--- config.mk ---
export PLATFORM = asap7
export DESIGN_NAME = keypad_bcd_encoder
export DESIGN_NICKNAME = d
export VERILOG_FILES = /design/src/rtl/keypad_bcd_encoder.sv
export SDC_FILE = /design/constraint.sdc
export NUM_CORES = 1
export LEC_CHECK = 0
export BUFFER_PORTS_ARGS = -buffer_cell BUFx2_ASAP7_75t_R
export CAP_MARGIN = 20
export CORE_AREA = 1.5 1.5 8.1 11.5
export CORNER = TC
export CTS_BUF_LIST = BUFx8_ASAP7_75t_R BUFx16f_ASAP7_75t_R
export DETAILED_ROUTE_END_ITERATION = 7
export DIE_AREA = 0 0 9.6 13
export HOLD_SLACK_MARGIN = 8.0
export PLACE_DENSITY = 0.84
export SYNTH_ARGS = -nofsm -noshare
export SYNTH_HDL_FRONTEND = slang
export SYNTH_SLANG_ARGS = --single-unit
--- constraint.sdc ---
# times in ps, capacitances in fF
create_clock -name clk -period 620 [get_ports clk]
set_input_delay 124 -clock clk [delete_from_list [all_inputs] [get_ports clk]]
set_output_delay 124 -clock clk [all_outputs]
set_load 10 [all_outputs]
--- src/rtl/keypad_bcd_encoder.sv ---
// Decimal keypad to BCD encoder: two-flop synchronizer, debounce FSM and a
// valid/ready handshake that delivers each key press exactly once.
module keypad_bcd_encoder #(
  parameter int unsigned DEBOUNCE_CYCLES = 4
) (
  input  logic       clk,
  input  logic       rst,
  input  logic [9:0] key,
  input  logic       ready,
  output logic [3:0] bcd,
  output logic       valid,
  output logic       err,
  output logic [7:0] press_cnt
);

  localparam logic [1:0] S_IDLE     = 2'd0;
  localparam logic [1:0] S_DEBOUNCE = 2'd1;
  localparam logic [1:0] S_VALID    = 2'd2;
  localparam logic [1:0] S_RELEASE  = 2'd3;

  localparam logic [7:0] CNT_LAST = 8'(DEBOUNCE_CYCLES - 1);

  logic [9:0] r_sync1;
  logic [9:0] r_sync2;
  logic [9:0] r_pat;
  logic [1:0] r_state;
  logic [7:0] r_cnt;
  logic [7:0] r_press_cnt;
  logic [3:0] r_bcd;
  logic       r_valid;
  logic       r_err;

  logic [3:0] w_ones;
  logic       w_onehot;
  logic       w_multi;
  logic [3:0] w_pat_idx;

  always_comb begin
    w_ones    = '0;
    w_pat_idx = '0;
    for (int unsigned i = 0; i < 10; i++) begin
      w_ones = w_ones + {3'b000, r_sync2[i]};
      if (r_pat[i]) w_pat_idx = 4'(i);
    end
    w_onehot = (w_ones == 4'd1);
    w_multi  = (w_ones >= 4'd2);
  end

  always_ff @(posedge clk) begin
    if (rst) begin
      r_sync1     <= '0;
      r_sync2     <= '0;
      r_pat       <= '0;
      r_state     <= S_IDLE;
      r_cnt       <= '0;
      r_press_cnt <= '0;
      r_bcd       <= '0;
      r_valid     <= 1'b0;
      r_err       <= 1'b0;
    end else begin
      r_sync1 <= key;
      r_sync2 <= r_sync1;
      r_err   <= w_multi;
      case (r_state)
        S_IDLE: begin
          if (w_onehot) begin
            r_pat   <= r_sync2;
            r_cnt   <= '0;
            r_state <= S_DEBOUNCE;
          end
        end
        S_DEBOUNCE: begin
          // Any deviation from the captured pattern restarts the debounce.
          if (r_sync2 != r_pat) begin
            r_state <= S_IDLE;
          end else if (r_cnt == CNT_LAST) begin
            r_bcd   <= w_pat_idx;
            r_valid <= 1'b1;
            r_state <= S_VALID;
          end else begin
            r_cnt <= r_cnt + 8'd1;
          end
        end
        S_VALID: begin
          if (ready) begin
            r_valid     <= 1'b0;
            r_press_cnt <= r_press_cnt + 8'd1;
            r_state     <= S_RELEASE;
          end
        end
        default: begin
          if (r_sync2 == '0) r_state <= S_IDLE;
        end
      endcase
    end
  end

  assign bcd       = r_bcd;
  assign valid     = r_valid;
  assign err       = r_err;
  assign press_cnt = r_press_cnt;

endmodule

--- asap7_excerpts/config.mk ---
# Some lines of asap7/config.mk
# The design's config.mk overrides what is set with ?=.
export DONT_USE_CELLS          = *x1p*_ASAP7* *xp*_ASAP7*
export DONT_USE_CELLS          += SDF* ICG*
export PLACE_DENSITY ?= 0.60
export MIN_ROUTING_LAYER       ?= M2
export MIN_CLK_ROUTING_LAYER   ?= M4
export MAX_ROUTING_LAYER       ?= M7
--- asap7_excerpts/tech.lef ---
# Some lines of asap7/lef/asap7_tech_1x_201209.lef
LAYER M1
  TYPE ROUTING ;
  DIRECTION VERTICAL ;
  PITCH 0.036 ;
  WIDTH 0.018 ;
END M1
LAYER M2
  TYPE ROUTING ;
  DIRECTION HORIZONTAL ;
  WIDTH 0.018 ;
  PITCH 0.045 0.036 ;
END M2
LAYER M3
  TYPE ROUTING ;
  DIRECTION VERTICAL ;
  PITCH 0.036 ;
  WIDTH 0.018 ;
END M3
LAYER M4
  TYPE ROUTING ;
  DIRECTION HORIZONTAL ;
  PITCH 0.048 ;
  WIDTH 0.024 ;
END M4
LAYER M5
  TYPE ROUTING ;
  DIRECTION VERTICAL ;
  PITCH 0.048 ;
  WIDTH 0.024 ;
END M5
LAYER M6
  TYPE ROUTING ;
  DIRECTION HORIZONTAL ;
  PITCH 0.064 ;
  WIDTH 0.032 ;
END M6
LAYER M7
  TYPE ROUTING ;
  DIRECTION VERTICAL ;
  PITCH 0.064 ;
  WIDTH 0.032 ;
  TYPE ROUTING ;
  DIRECTION VERTICAL ;
END M7
# Some lines of asap7/lef/asap7sc7p5t_28_R_1x_220121a.lef
SITE asap7sc7p5t
  CLASS CORE ;
  SIZE 0.054 BY 0.270 ;
END asap7sc7p5t
--- asap7_excerpts/setRC.tcl ---
# Some lines of asap7/setRC.tcl
# Resistance in kohm and capacitance in fF, per um of wire. Final timing uses extracted values instead.
set_layer_rc -layer M2 -resistance 4.62311E-02 -capacitance 1.84542E-01
set_layer_rc -layer M3 -resistance 3.63251E-02 -capacitance 1.53955E-01
set_layer_rc -layer M4 -resistance 2.03083E-02 -capacitance 1.89434E-01
set_layer_rc -layer M5 -resistance 1.93005E-02 -capacitance 1.71593E-01
set_layer_rc -layer M6 -resistance 1.18619E-02 -capacitance 1.76146E-01
set_layer_rc -layer M7 -resistance 1.25311E-02 -capacitance 1.47030E-01
set_wire_rc -signal -resistance 3.23151E-02 -capacitance 1.73323E-01
set_wire_rc -clock -resistance 5.13971E-02 -capacitance 1.44549E-01
--- asap7_excerpts/cells.lib ---
/* Parts of the Liberty data used for synthesis and timing (excerpt, values as in the source). It
   holds, for a selection of cell families, the type with the most total area after synthesis of run
   1. It also covers part of the worst setup path after layout of run 1. Delay tables are given for
   some arcs of that path. Where several tables fit an arc's edges, the slowest sets its delay;
   tables that set no delay on this path are left out. All files have the units and conditions of
   the first. Everything else is left out. */
/* asap7/lib/NLDM/asap7sc7p5t_OA_RVT_TT_nldm_211120.lib.gz */
library (asap7sc7p5t_OA_RVT_TT_nldm_211120) {
  delay_model : table_lookup;
  capacitive_load_unit (1,ff);
  leakage_power_unit : "1pW";
  time_unit : "1ps";
  voltage_unit : "1V";
  input_threshold_pct_fall : 50;
  input_threshold_pct_rise : 50;
  nom_temperature : 25;
  nom_voltage : 0.7;
  output_threshold_pct_fall : 50;
  output_threshold_pct_rise : 50;
  slew_lower_threshold_pct_fall : 10;
  slew_lower_threshold_pct_rise : 10;
  slew_upper_threshold_pct_fall : 90;
  slew_upper_threshold_pct_rise : 90;
  operating_conditions (PVT_0P7V_25C) {
    process : 1;
    temperature : 25;
    voltage : 0.7;
  }
  cell (OA211x2_ASAP7_75t_R) {
    area : 0.11664;
    leakage_power () {
      value : 158.446;
    }
    pin (Y) {
      direction : output;
      function : "(A1 * B * C) + (A2 * B * C)";
    }
    pin (A1) {
      direction : input;
      capacitance : 0.488092;
    }
    pin (A2) {
      direction : input;
      capacitance : 0.516908;
    }
    pin (B) {
      direction : input;
      capacitance : 0.393812;
    }
    pin (C) {
      direction : input;
      capacitance : 0.404454;
    }
  }
}
/* asap7/lib/NLDM/asap7sc7p5t_SEQ_RVT_TT_nldm_220123.lib */
library (asap7sc7p5t_SEQ_RVT_TT_nldm_220123) {
  lu_table_template (delay_template_7x7) {
    variable_1 : input_net_transition;
    variable_2 : total_output_net_capacitance;
  }
  cell (DFFHQNx1_ASAP7_75t_R) {
    area : 0.2916;
    leakage_power () {
      value : 229.737;
    }
    pin (QN) {
      direction : output;
      function : "IQN";
      timing () {
        related_pin : "CLK";
        timing_sense : non_unate;
        timing_type : rising_edge;
        cell_rise (delay_template_7x7) {
          index_1 ("5, 10, 20, 40, 80, 160, 320");
          index_2 ("0.72, 1.44, 2.88, 5.76, 11.52, 23.04, 46.08");
          values ( \
            "46.8856, 51.7585, 59.6949, 73.0025, 96.6372, 142.289, 233.065", \
            "48.6113, 53.4897, 61.4278, 74.7336, 98.3684, 144.016, 234.801", \
            "51.8696, 56.7494, 64.6866, 77.9935, 101.628, 147.28, 238.056", \
            "57.2704, 62.1524, 70.0953, 83.3979, 107.046, 152.682, 243.462", \
            "64.7174, 69.5804, 77.5282, 90.8352, 114.478, 160.117, 250.894", \
            "74.8327, 79.7006, 87.6505, 100.964, 124.6, 170.263, 261.046", \
            "88.0252, 92.9301, 100.866, 114.184, 137.832, 183.475, 274.383" \
          );
        }
      }
    }
    pin (CLK) {
      direction : input;
      capacitance : 0.474736;
    }
    pin (D) {
      direction : input;
      capacitance : 0.558822;
    }
    ff (IQN,IQNN) {
      clocked_on : "CLK";
      next_state : "!D";
    }
  }
}
/* asap7/lib/NLDM/asap7sc7p5t_SIMPLE_RVT_TT_nldm_211120.lib.gz */
library (asap7sc7p5t_SIMPLE_RVT_TT_nldm_211120) {
  lu_table_template (delay_template_7x7_x1) {
    variable_1 : input_net_transition;
    variable_2 : total_output_net_capacitance;
  }
  cell (NAND2x1_ASAP7_75t_R) {
    area : 0.08748;
    pin (Y) {
      direction : output;
      function : "(!A) + (!B)";
      timing () {
        related_pin : "B";
        timing_sense : negative_unate;
        timing_type : combinational;
        cell_rise (delay_template_7x7_x1) {
          index_1 ("5, 10, 20, 40, 80, 160, 320");
          index_2 ("0.72, 1.44, 2.88, 5.76, 11.52, 23.04, 46.08");
          values ( \
            "8.419, 11.4826, 17.3441, 28.825, 51.5979, 97.0323, 187.847", \
            "10.162, 13.1686, 19.0423, 30.5922, 53.3917, 98.8044, 189.635", \
            "13.3084, 16.7799, 22.6515, 34.1504, 57.0868, 102.469, 193.251", \
            "17.7759, 22.5123, 29.8862, 41.8162, 64.6018, 110.272, 200.694", \
            "24.1527, 30.6965, 40.686, 55.8825, 79.3889, 124.63, 215.237", \
            "33.4962, 42.2914, 56.0224, 77.1194, 108.249, 155.287, 246.146", \
            "47.5216, 58.9688, 78.0247, 106.629, 149.89, 212.137, 307.112" \
          );
        }
      }
    }
    pin (A) {
      direction : input;
      capacitance : 0.990183;
    }
    pin (B) {
      direction : input;
      capacitance : 0.990331;
    }
  }
  cell (NOR2x1_ASAP7_75t_R) {
    area : 0.08748;
    leakage_power () {
      value : 82.0628;
    }
    pin (Y) {
      direction : output;
      function : "(!A * !B)";
    }
    pin (A) {
      direction : input;
      capacitance : 1.00136;
    }
    pin (B) {
      direction : input;
      capacitance : 1.01718;
    }
  }
  cell (XNOR2x2_ASAP7_75t_R) {
    area : 0.16038;
    leakage_power () {
      value : 236.537;
    }
    pin (Y) {
      direction : output;
      function : "(A * B) + (!A * !B)";
      timing () {
        related_pin : "B";
        timing_sense : negative_unate;
        timing_type : combinational;
        when : "!A";
        cell_fall (delay_template_7x7_x1) {
          index_1 ("5, 10, 20, 40, 80, 160, 320");
          index_2 ("1.44, 2.88, 5.76, 11.52, 23.04, 46.08, 92.16");
          values ( \
            "34.1295, 37.7838, 43.7251, 54.0229, 73.1925, 110.789, 185.707", \
            "35.6131, 39.2336, 45.1802, 55.4651, 74.6497, 112.252, 187.178", \
            "38.2382, 41.883, 47.8217, 58.1077, 77.2829, 114.908, 189.825", \
            "42.1618, 45.8018, 51.7357, 62.0223, 81.1895, 118.785, 193.701", \
            "47.7911, 51.4048, 57.3205, 67.564, 86.7248, 124.338, 199.27", \
            "55.7011, 59.3283, 65.2642, 75.5284, 94.6766, 132.29, 207.137", \
            "66.5066, 70.1011, 76.0546, 86.3914, 105.582, 143.169, 218.006" \
          );
        }
      }
    }
    pin (A) {
      direction : input;
      capacitance : 0.972655;
    }
    pin (B) {
      direction : input;
      capacitance : 0.940348;
    }
  }
}
# Yosys cells after proc, flatten, opt, wreduce, memory -nomap -nowiden
# Index checks and enable logic that the tools add are counted.
# totals
reg_bits	54
out_inout_bits	14
word_cells	67
# classes
add_sub_neg	11
order_cmp	1
n_eq_ne	11
n_mux	23
bitwise	1
reduce_logical	11
# op_table
operator	n
$mux W4	8
$add A4 B1 Y4	6
$mux W8	3
$add A8 B1 Y8 const B	2
$pmux W8 S2	1
$reduce_and A4 Y1	3
$logic_not A10 Y1	1
$mux W2	5
$ne A10 B10 Y1	1
$ne A2 B2 Y1 const B	5
$eq A8 B2 Y1 const B	1
$pmux W2 S3	1
$add A3 B1 Y4	1
$eq A4 B1 Y1 const B	1
$ge A4 B2 Y1 const B	1
$mux W1	4
$reduce_and A2 Y1	2
$reduce_bool A2 Y1	2
$reduce_bool A4 Y1	1
$add A2 B1 Y3	1
$ne A3 B3 Y1 const B	1
$reduce_and A3 Y1	1
$add A1 B1 Y2	1
$eq A2 B1 Y1 const B	1
4 further kinds	4

# Depth between registers and ports, before layout
# Gate-level depths: netlist of run 1.
# logic_depth
word_depth	12
ltp_mapped	9
ltp_nobuf	7

# Least setup slack after synthesis of run 1
# Ideal clock, no wire load.
# synth_path
path_type	input to register
start	input port ready
end	register r_press_cnt[7] (netlist: press_cnt[7])
setup_ps	17.2
arrival_time_ps	340.5
slack_ps	262.3
path_stages	7
path_buffers	0
path_cell_list	INVx1 OR4x1 OR3x1 OR3x1 OR3x1 XNOR2x2 AND2x2
# synth_between
elab_chain_cells	1
# synth_rtl
element	line	source
from (decl)	9	input logic ready,
$reduce_and A2 Y1 (no line)	-	
to (signal assigned)	87	r_press_cnt <= r_press_cnt + 8'd1;
to (decl)	28	logic [7:0] r_press_cnt;
# Every way passes these cells.
# A chain may end at the register's enable or synchronous reset.

# Final worst setup path of run 1
# layout_path
start	register r_sync2[0]
end	register r_pat[5]
# layout_between
elab_chain_cells	11
# layout_rtl
element	line	source
from (decl)	24	logic [9:0] r_sync2;
from (signal assigned)	62	r_sync2 <= r_sync1;
$add A1 B1 Y2	42	w_ones = w_ones + {3'b000, r_sync2[i]};
$add A2 B1 Y3	42	
$add A3 B1 Y4	42	
$add A4 B1 Y4 (6 in series)	42	
$eq A4 B1 Y1	45	w_onehot = (w_ones == 4'd1);
$reduce_and A2 Y1 (no line)	-	
to (signal assigned)	67	r_pat <= r_sync2;
to (decl)	25	logic [9:0] r_pat;
# Every way passes these cells.

# Cells and area after synthesis of run 1, for the excerpt's cell types
# synth_cells_by_type
cell	n	area_um2
DFFHQNx1	54	15.746
OA211x2	17	1.983
NOR2x1	22	1.925
XNOR2x2	11	1.764
NAND2x1	18	1.575
other types (28)	175	16.461
total	297	39.453

# Cell delays on the worst setup path of the routed design of run 1
# Loads are pin plus wire capacitance. Wire resistance can move a delay away from a plain table lookup.
# layout_launch
path_type	register to register
launch_clk_at_ps	48.9
# layout_path_arcs
cell	pins	edges	input_wire_delay_ps	input_transition_ps	load_cap_fF	cell_delay_ps	t_out_ps
DFFHQNx1	CLK -> QN	rise -> rise	0.0	19.6	6.35	79.8	128.7
XNOR2x2	B -> Y	rise -> fall	1.3	67.9	1.53	46.3	176.3
XNOR2x1	B -> Y	fall -> fall	0.1	13.0	5.49	34.5	210.8
AND2x2	B -> Y	fall -> fall	0.2	40.9	0.67	29.3	240.4
OA21x2	A2 -> Y	fall -> fall	0.0	8.6	1.98	25.9	266.3
OR4x1	B -> Y	fall -> fall	0.3	13.5	17.41	94.7	361.3
NAND2x1	B -> Y	fall -> rise	4.0	133.6	0.68	29.9	395.3
OA211x2	B -> Y	rise -> rise	0.1	32.1	0.76	31.5	426.9
# layout_capture
arrival_time_ps	426.9
required_time_ps	658.3
slack_ps	231.4

==> results of run 1 <==
==> path summary, 6_finish.rpt <==
check / cells past startpoint / end
setup reg to reg: 7 / r_pat[5]$_SDFFE_PP0P_
hold / removal: 1 / r_sync2[8]$_SDFF_PP0_
setup / recovery: 7 / r_pat[5]$_SDFFE_PP0P_
hold reg to reg: 1 / r_sync2[8]$_SDFF_PP0_
==> area by class of cell <==
type                       instances  area share, %
timing repair buffer              26           4.34
clock buffer                       6           2.74
clock inverter                     2          0.267
tap                               72           4.81
sequential                        54           36.1
inverter                          39           3.91
multi-input combinational        191           47.8
==> cells in the mapped netlist, types with 3 or more instances <==
cell type  instances
NAND2x1           18
AOI211x1           3
AND2x2            19
XOR2x2             9
AND3x1             7
NOR2x1            22
OA211x2           17
INVx1             39
BUFx2              8
OR3x1             11
OA21x2             8
DFFHQNx1          54
AO21x1            13
AO22x1             3
AO221x1            5
XNOR2x2           11
OAI21x1            7
AOI21x1            8
OR4x1             12
BUFx3              3
AND4x1             3
==> power by group through the flow <==
stage / sequential [uW] / combinational, uW / clock [uW]
detailed placement: 129 / 72.5 / 0
finish: 125 / 73.1 / 73.1
floorplan: 127 / 70.3 / 0
global route: 126 / 75.8 / 75.9
CTS: 125 / 73.0 / 73.4
global placement: 129 / 71.6 / 0
==> per-layer routing <==
layer | routed length [um] | vias up
M1 | - | 1039
M2 | 199 | 1326
M3 | 368 | 114
M4 | 47 | 18
M5 | 11 | 0
M6 | 0 | 0
M7 | 0 | -
==> kinds of logic (layout without fill, tap and decap cells) <==
kind of cell              Yosys count  in the layout  share of synthesized area (%)
DFF                                54             54                           39.9
AOI/OAI and AO/OA                  66             66                           19.5
and+or+nand+nor                   103            103                           24.4
buffers and inverters              52             73                           7.21
xor gates and xnor gates           22             22                           9.02
==> through the flow <==
stage | std cells | util, % | worst slack [ps] | instance area, um^2 | hold slack, ps
final | 390 | 68.1 | 231 | 43.6 | 47.9
after CTS | 390 | 68.1 | 233 | 43.6 | 49.4
after floorplan | 297 | - | 262 | 39.5 | 48.9
after global placement | 382 | 66.1 | 208 | 42.3 | 49.0
after global routing | 390 | 68.1 | 220 | 43.6 | 50.1
after detailed placement | 382 | 66.1 | 206 | 42.3 | 49.6
==> worst register-to-register path: stages, from the launching register on <==
cell and delay (ps):
DFFHQNx1 80, XNOR2x2 48, XNOR2x1 35, AND2x2 30, OA21x2 26, OR4x1 95, NAND2x1 34, OA211x2 32
==> placed cells by master, fill, tap and decap left out, drive strengths merged, types with 12 or more instances in the layout <==
master,netlist,final
OR4,12,12
NAND2,18,18
AO21,13,13
BUF,13,32
XNOR2,13,13
NOR2,22,22
OA211,17,17
INV,39,41
AND2,20,20
DFFHQN,54,54
==> registers in the layout, summed over array words and instances (netlist names) <==
| signal | cells |
|---|---|
| r_state | 2 |
| r_sync1 | 10 |
| press_cnt | 8 |
| r_sync2 | 10 |
| err | 1 |
| valid | 1 |
| bcd | 4 |
| r_pat | 10 |
| r_cnt | 8 |
==> impl_metrics.csv, run 1 <==
group,metric,value,unit
status,status,"completed",
yosys,ys_warn_count,1,
route,via_per_inst,6.40,
floorplan,core,64.0,um^2
route,vias,2497,
clock_network,postCtsSetupBuffers,0,
yosys,seq_area_frac_synth,39.9,%
critical_path,critPathLaunchType,"register",
yosys,synthArstFlopShare,0,%
critical_path,slowest_stage,"OR4x1",
global_routing,grt_max_degree,33,
power_and_ir_drop,finalPower,271,uW
clock_network,worstSkewPairLatency,50,ps
yosys,yosysTopAreaCellShare,39.9,%
sta,slew_headroom,39.5,%
finish,multi_input_area,20.9,um^2
critical_path,r2r_slack,231,ps
critical_path,crit_chain,"XNOR2x2 -> XNOR2x1 -> AND2x2 -> OA21x2 -> OR4x1 -> NAND2x1 -> OA211x2",
clock_network,clock-root-buffer,"BUFx8",
sta,setup_viol,0,
placement,gp_congestion,0.551,
yosys,synth.largest_area_cell,"DFFHQNx1",
yosys,synth.cell_area,39.5,um^2
sta,period_share,62.7,%
clock_network,cts_tree,"built",
clock_network,clock_path_buffers,2,
floorplan,fp.dieH,13,um
floorplan,dieArea,125,um^2
global_routing,grt_util_m4,2.28,%
power_and_ir_drop,p_leak,0.0375,uW
floorplan,die_w,9.60,um
sta,period_needed,389,ps
finish,area_growth,10.6,%
finish,antennaDiodeCount,0,
floorplan,io_pins,27,
critical_path,arrival,427,ps
global_routing,grtUsagem2,10.7,%
power_and_ir_drop,seqPwrFrac,46.1,%
hold_path,min_path_type,"reg -> reg",
global_routing,grt_pass1_vias,2412,
route,drc,0,
yosys,synthTopCellsByArea,"DFFHQNx1 (40%), OA211x2 (5.0%), NOR2x1 (4.9%)",
sta,slew_violations,0,
sta,setup_tns,0,ps
critical_path,path_class,"reg -> reg",
yosys,ys_seq_elements,54,
power_and_ir_drop,pwr-share-comb,26.9,%
route,dr.pass1.iters,4,
power_and_ir_drop,vdd_drop_max,0.00164,V
global_routing,globalRouteTotalUtil,6.33,%
critical_path,crit_buf_inv,0,
sta,max_freq,2.57,GHz
yosys,avgSynthCellArea,0.133,um^2
sta,max_slew.worst_pin.slew,194,ps
sta,hold_violations,0,
global_routing,overflow,0,
clock_network,path_clk_slew,21,ps
finish,drive_gt1_share,32.7,%
global_routing,grt_pass1_wl,1020,um
sta,rsz0062_at_grt,"false",
yosys,syn-num-nets,310,
critical_path,cp.required,658,ps
clock_network,cts_resized,0,
route,wl_per_cell,1.61,um
critical_path,slowest_delay,95,ps
finish,seq_area,15.7,um^2
global_routing,use_m3,15.6,%
yosys,ys.flop_type,"DFFHQNx1",
placement,hpwl,473,um
critical_path,timing.rr.start,"r_sync2[0]$_SDFF_PP0_",
yosys,ys_types,33,
clock_network,clock-sinks,54,
hold_path,hp-start,"r_sync1[8]$_SDFF_PP0_",
power_and_ir_drop,p_int,192,uW
critical_path,critical_path.top_delay_family,"simple AND/OR/NAND/NOR gates",
critical_path,crit_start,"r_sync2[0]$_SDFF_PP0_",
clock_network,numCtsBuffers,5,
floorplan,start_util,61.6,%
power_and_ir_drop,p_per_area,6220,nW/um^2
run,cap_violations,0,
route,drt_iter0_markers,33,
power_and_ir_drop,pwr-share-clk,26.9,%
sta,fin_skew,3.17,ps
yosys,syn_inst,297,
critical_path,end_kind,"register",
power_and_ir_drop,p_switching,79.3,uW
critical_path,crit_fanout,20,
placement,portBuffers,26,
clock_network,cts_hold_buf,0,
finish,fill_cells,348,
route,routed_wl,628,um
finish,nNetsFinal,330,
global_routing,grt.busiest_layer,"M3",
route,drtAntennaViolNets,0,
floorplan,fp-row-count,36,
clock_network,cts_max_level,2,
power_and_ir_drop,swShare,29.2,%
No activity file was read; power rests on OpenSTA's default activity.
==> inputs of run 2 (changes only) <==
Settings changed: CORE_AREA 1.5 1.5 8.1 11.5 to 1.5 1.5 8.6 12.3, DIE_AREA 0 0 9.6 13 to 0 0 10.1 13.8, PLACE_DENSITY 0.84 to 0.77.
Clock period 620 ps to 340 ps, I/O delays scaled along.
==> impl_metrics.csv, run 2 (synthesized netlist as in run 1, its figures left out) <==
group,metric,value,unit
status,status,"completed",
placement,hpwl,517,um
route,via_per_inst,6.13,
critical_path,arrival,371,ps
critical_path,reg2reg_depth,8,
global_routing,grt_pass1_wl,1080,um
sta,setup_viol,0,
route,vias,2605,
critical_path,path_class,"reg -> reg",
finish,layout_commonest_cell,"DFFHQNx1",
route,dr.pass1.iters,3,
critical_path,end_kind,"register",
power_and_ir_drop,p_leak,0.0427,uW
sta,period_needed,331,ps
floorplan,dieArea,139,um^2
hold_path,min_path_type,"in -> reg",
power_and_ir_drop,p_per_area,11200,nW/um^2
floorplan,fp.dieH,13.8,um
sta,max_slew.worst_pin.slew,82.7,ps
route,drt-m2-wl,222,um
floorplan,die_w,10.1,um
route,drc,0,
finish,utilization,62.8,%
sta,hold_violations,0,
finish,final_cell_mix,"DFFHQNx1 (53), INVx1 (39), BUFx3 (27), BUFx2 (26), NOR2x1 (22)",
clock_network,clock-root-buffer,"BUFx8",
critical_path,critPathLaunchType,"register",
critical_path,cp.required,380,ps
clock_network,numCtsBuffers,5,
placement,place_inst,416,
sta,max_freq,3.02,GHz
finish,area_growth,18.6,%
sta,fin_skew,3.28,ps
clock_network,clock_path_buffers,2,
global_routing,overflow,0,
clock_network,cts_hold_buf,0,
finish,drive_gt1_share,38.9,%
floorplan,core,74.5,um^2
finish,final_cells,425,
route,routed_wl,659,um
route,wl_m4,39,um
route,drt_iter0_markers,80,
power_and_ir_drop,vdd_drop_max,0.00281,V
sta,slew_headroom,74.2,%
floorplan,fp-row-count,39,
sta,slew_violations,0,
clock_network,cts_max_level,2,
sta,rsz0062_at_grt,"true",
clock_network,worstSkewPairLatency,51,ps
floorplan,io_pins,27,
finish,nNetsFinal,359,
critical_path,r2r_slack,9,ps
finish,reg.largest.list,"r_pat: 10 flops, r_sync1: 10 flops, r_sync2: 10 flops",
route,wl_per_cell,1.55,um
placement,gp_congestion,0.549,
critical_path,crit_fanout,5,
global_routing,grt_pass1_vias,2493,
hold_path,whs_path_depth,2,
sta,period_share,97.3,%
floorplan,start_util,53.0,%
run,cap_violations,0,
global_routing,globalRouteTotalUtil,5.95,%
placement,portBuffers,26,
clock_network,cts_tree,"built",
clock_network,clock-sinks,54,
route,drtAntennaViolNets,0,
route,m3_length,380,um
global_routing,grt_max_degree,33,
finish,antennaDiodeCount,0,
clock_network,path_clk_slew,20,ps
==> run 2: through the flow <==
step / total power [uW] / instance area [um^2] / setup TNS, ps / hold WS (ps) / setup WS (ps)
2_1_floorplan: 359 / 39.5 / 0 / 48.9 / 12.3
3_3_place_gp: 385 / 45.1 / 0 / 48.8 / 3.72
3_5_place_dp: 387 / 45.1 / 0 / 49.3 / 0.377
4_1_cts: 524 / 46.7 / 0 / 34.0 / 3.01
5_1_grt: 536 / 46.8 / -0.922 / 31.9 / -0.557
6_report: 522 / 46.8 / 0 / 34.2 / 9.03
==> run 2: final timing paths <==
| kind | to | from |
|---|---|---|
| min reg2reg | r_sync2[5]$_SDFF_PP0_ | r_sync1[5]$_SDFF_PP0_ |
| min | r_sync1[5]$_SDFF_PP0_ | key[5] |
| max | r_cnt[7]$_SDFFE_PP0P_ | r_sync2[0]$_SDFF_PP0_ |
| max reg2reg | r_cnt[7]$_SDFFE_PP0P_ | r_sync2[0]$_SDFF_PP0_ |
==> run 2: report_power, final <==
part,switching [uW],internal [uW]
clock,67.1,74.3
sequential,12.8,208
combinational,75.9,84.3
==> run 2: what timing repair did <==
item	4_1_cts	5_1_grt
setup buffers	0	1
gates resized for setup	0	1
setup endpoints to repair	0	5
==> run 2: worst max-delay path: stages (launching register included) <==
cell	delay [ps]
DFFHQNx1	68
XOR2x2	38
OR3x1	28
OR4x1	38
OA31x2	26
OR5x1	63
BUFx6f	28
AOI21x1	12
AO21x1	17
==> run 2: per-layer routing <==
metal,GRT usage (%),up-vias,share of wire (%)
M1,-,1098,-
M2,10.1,1399,34
M3,14.4,86,58
M4,2.03,22,5.9
M5,1.92,0,2.4
M6,0,0,0
M7,0,-,0
==> run 2: area by class of cell <==
cell class / instances / area, um^2
fill: 401 / 27.7
sequential: 54 / 15.8
tap: 78 / 2.27
timing repair buffer: 55 / 4.55
multi-input combinational: 191 / 20.9
clock buffer: 6 / 1.20
clock inverter: 2 / 0.423
inverter: 39 / 1.71
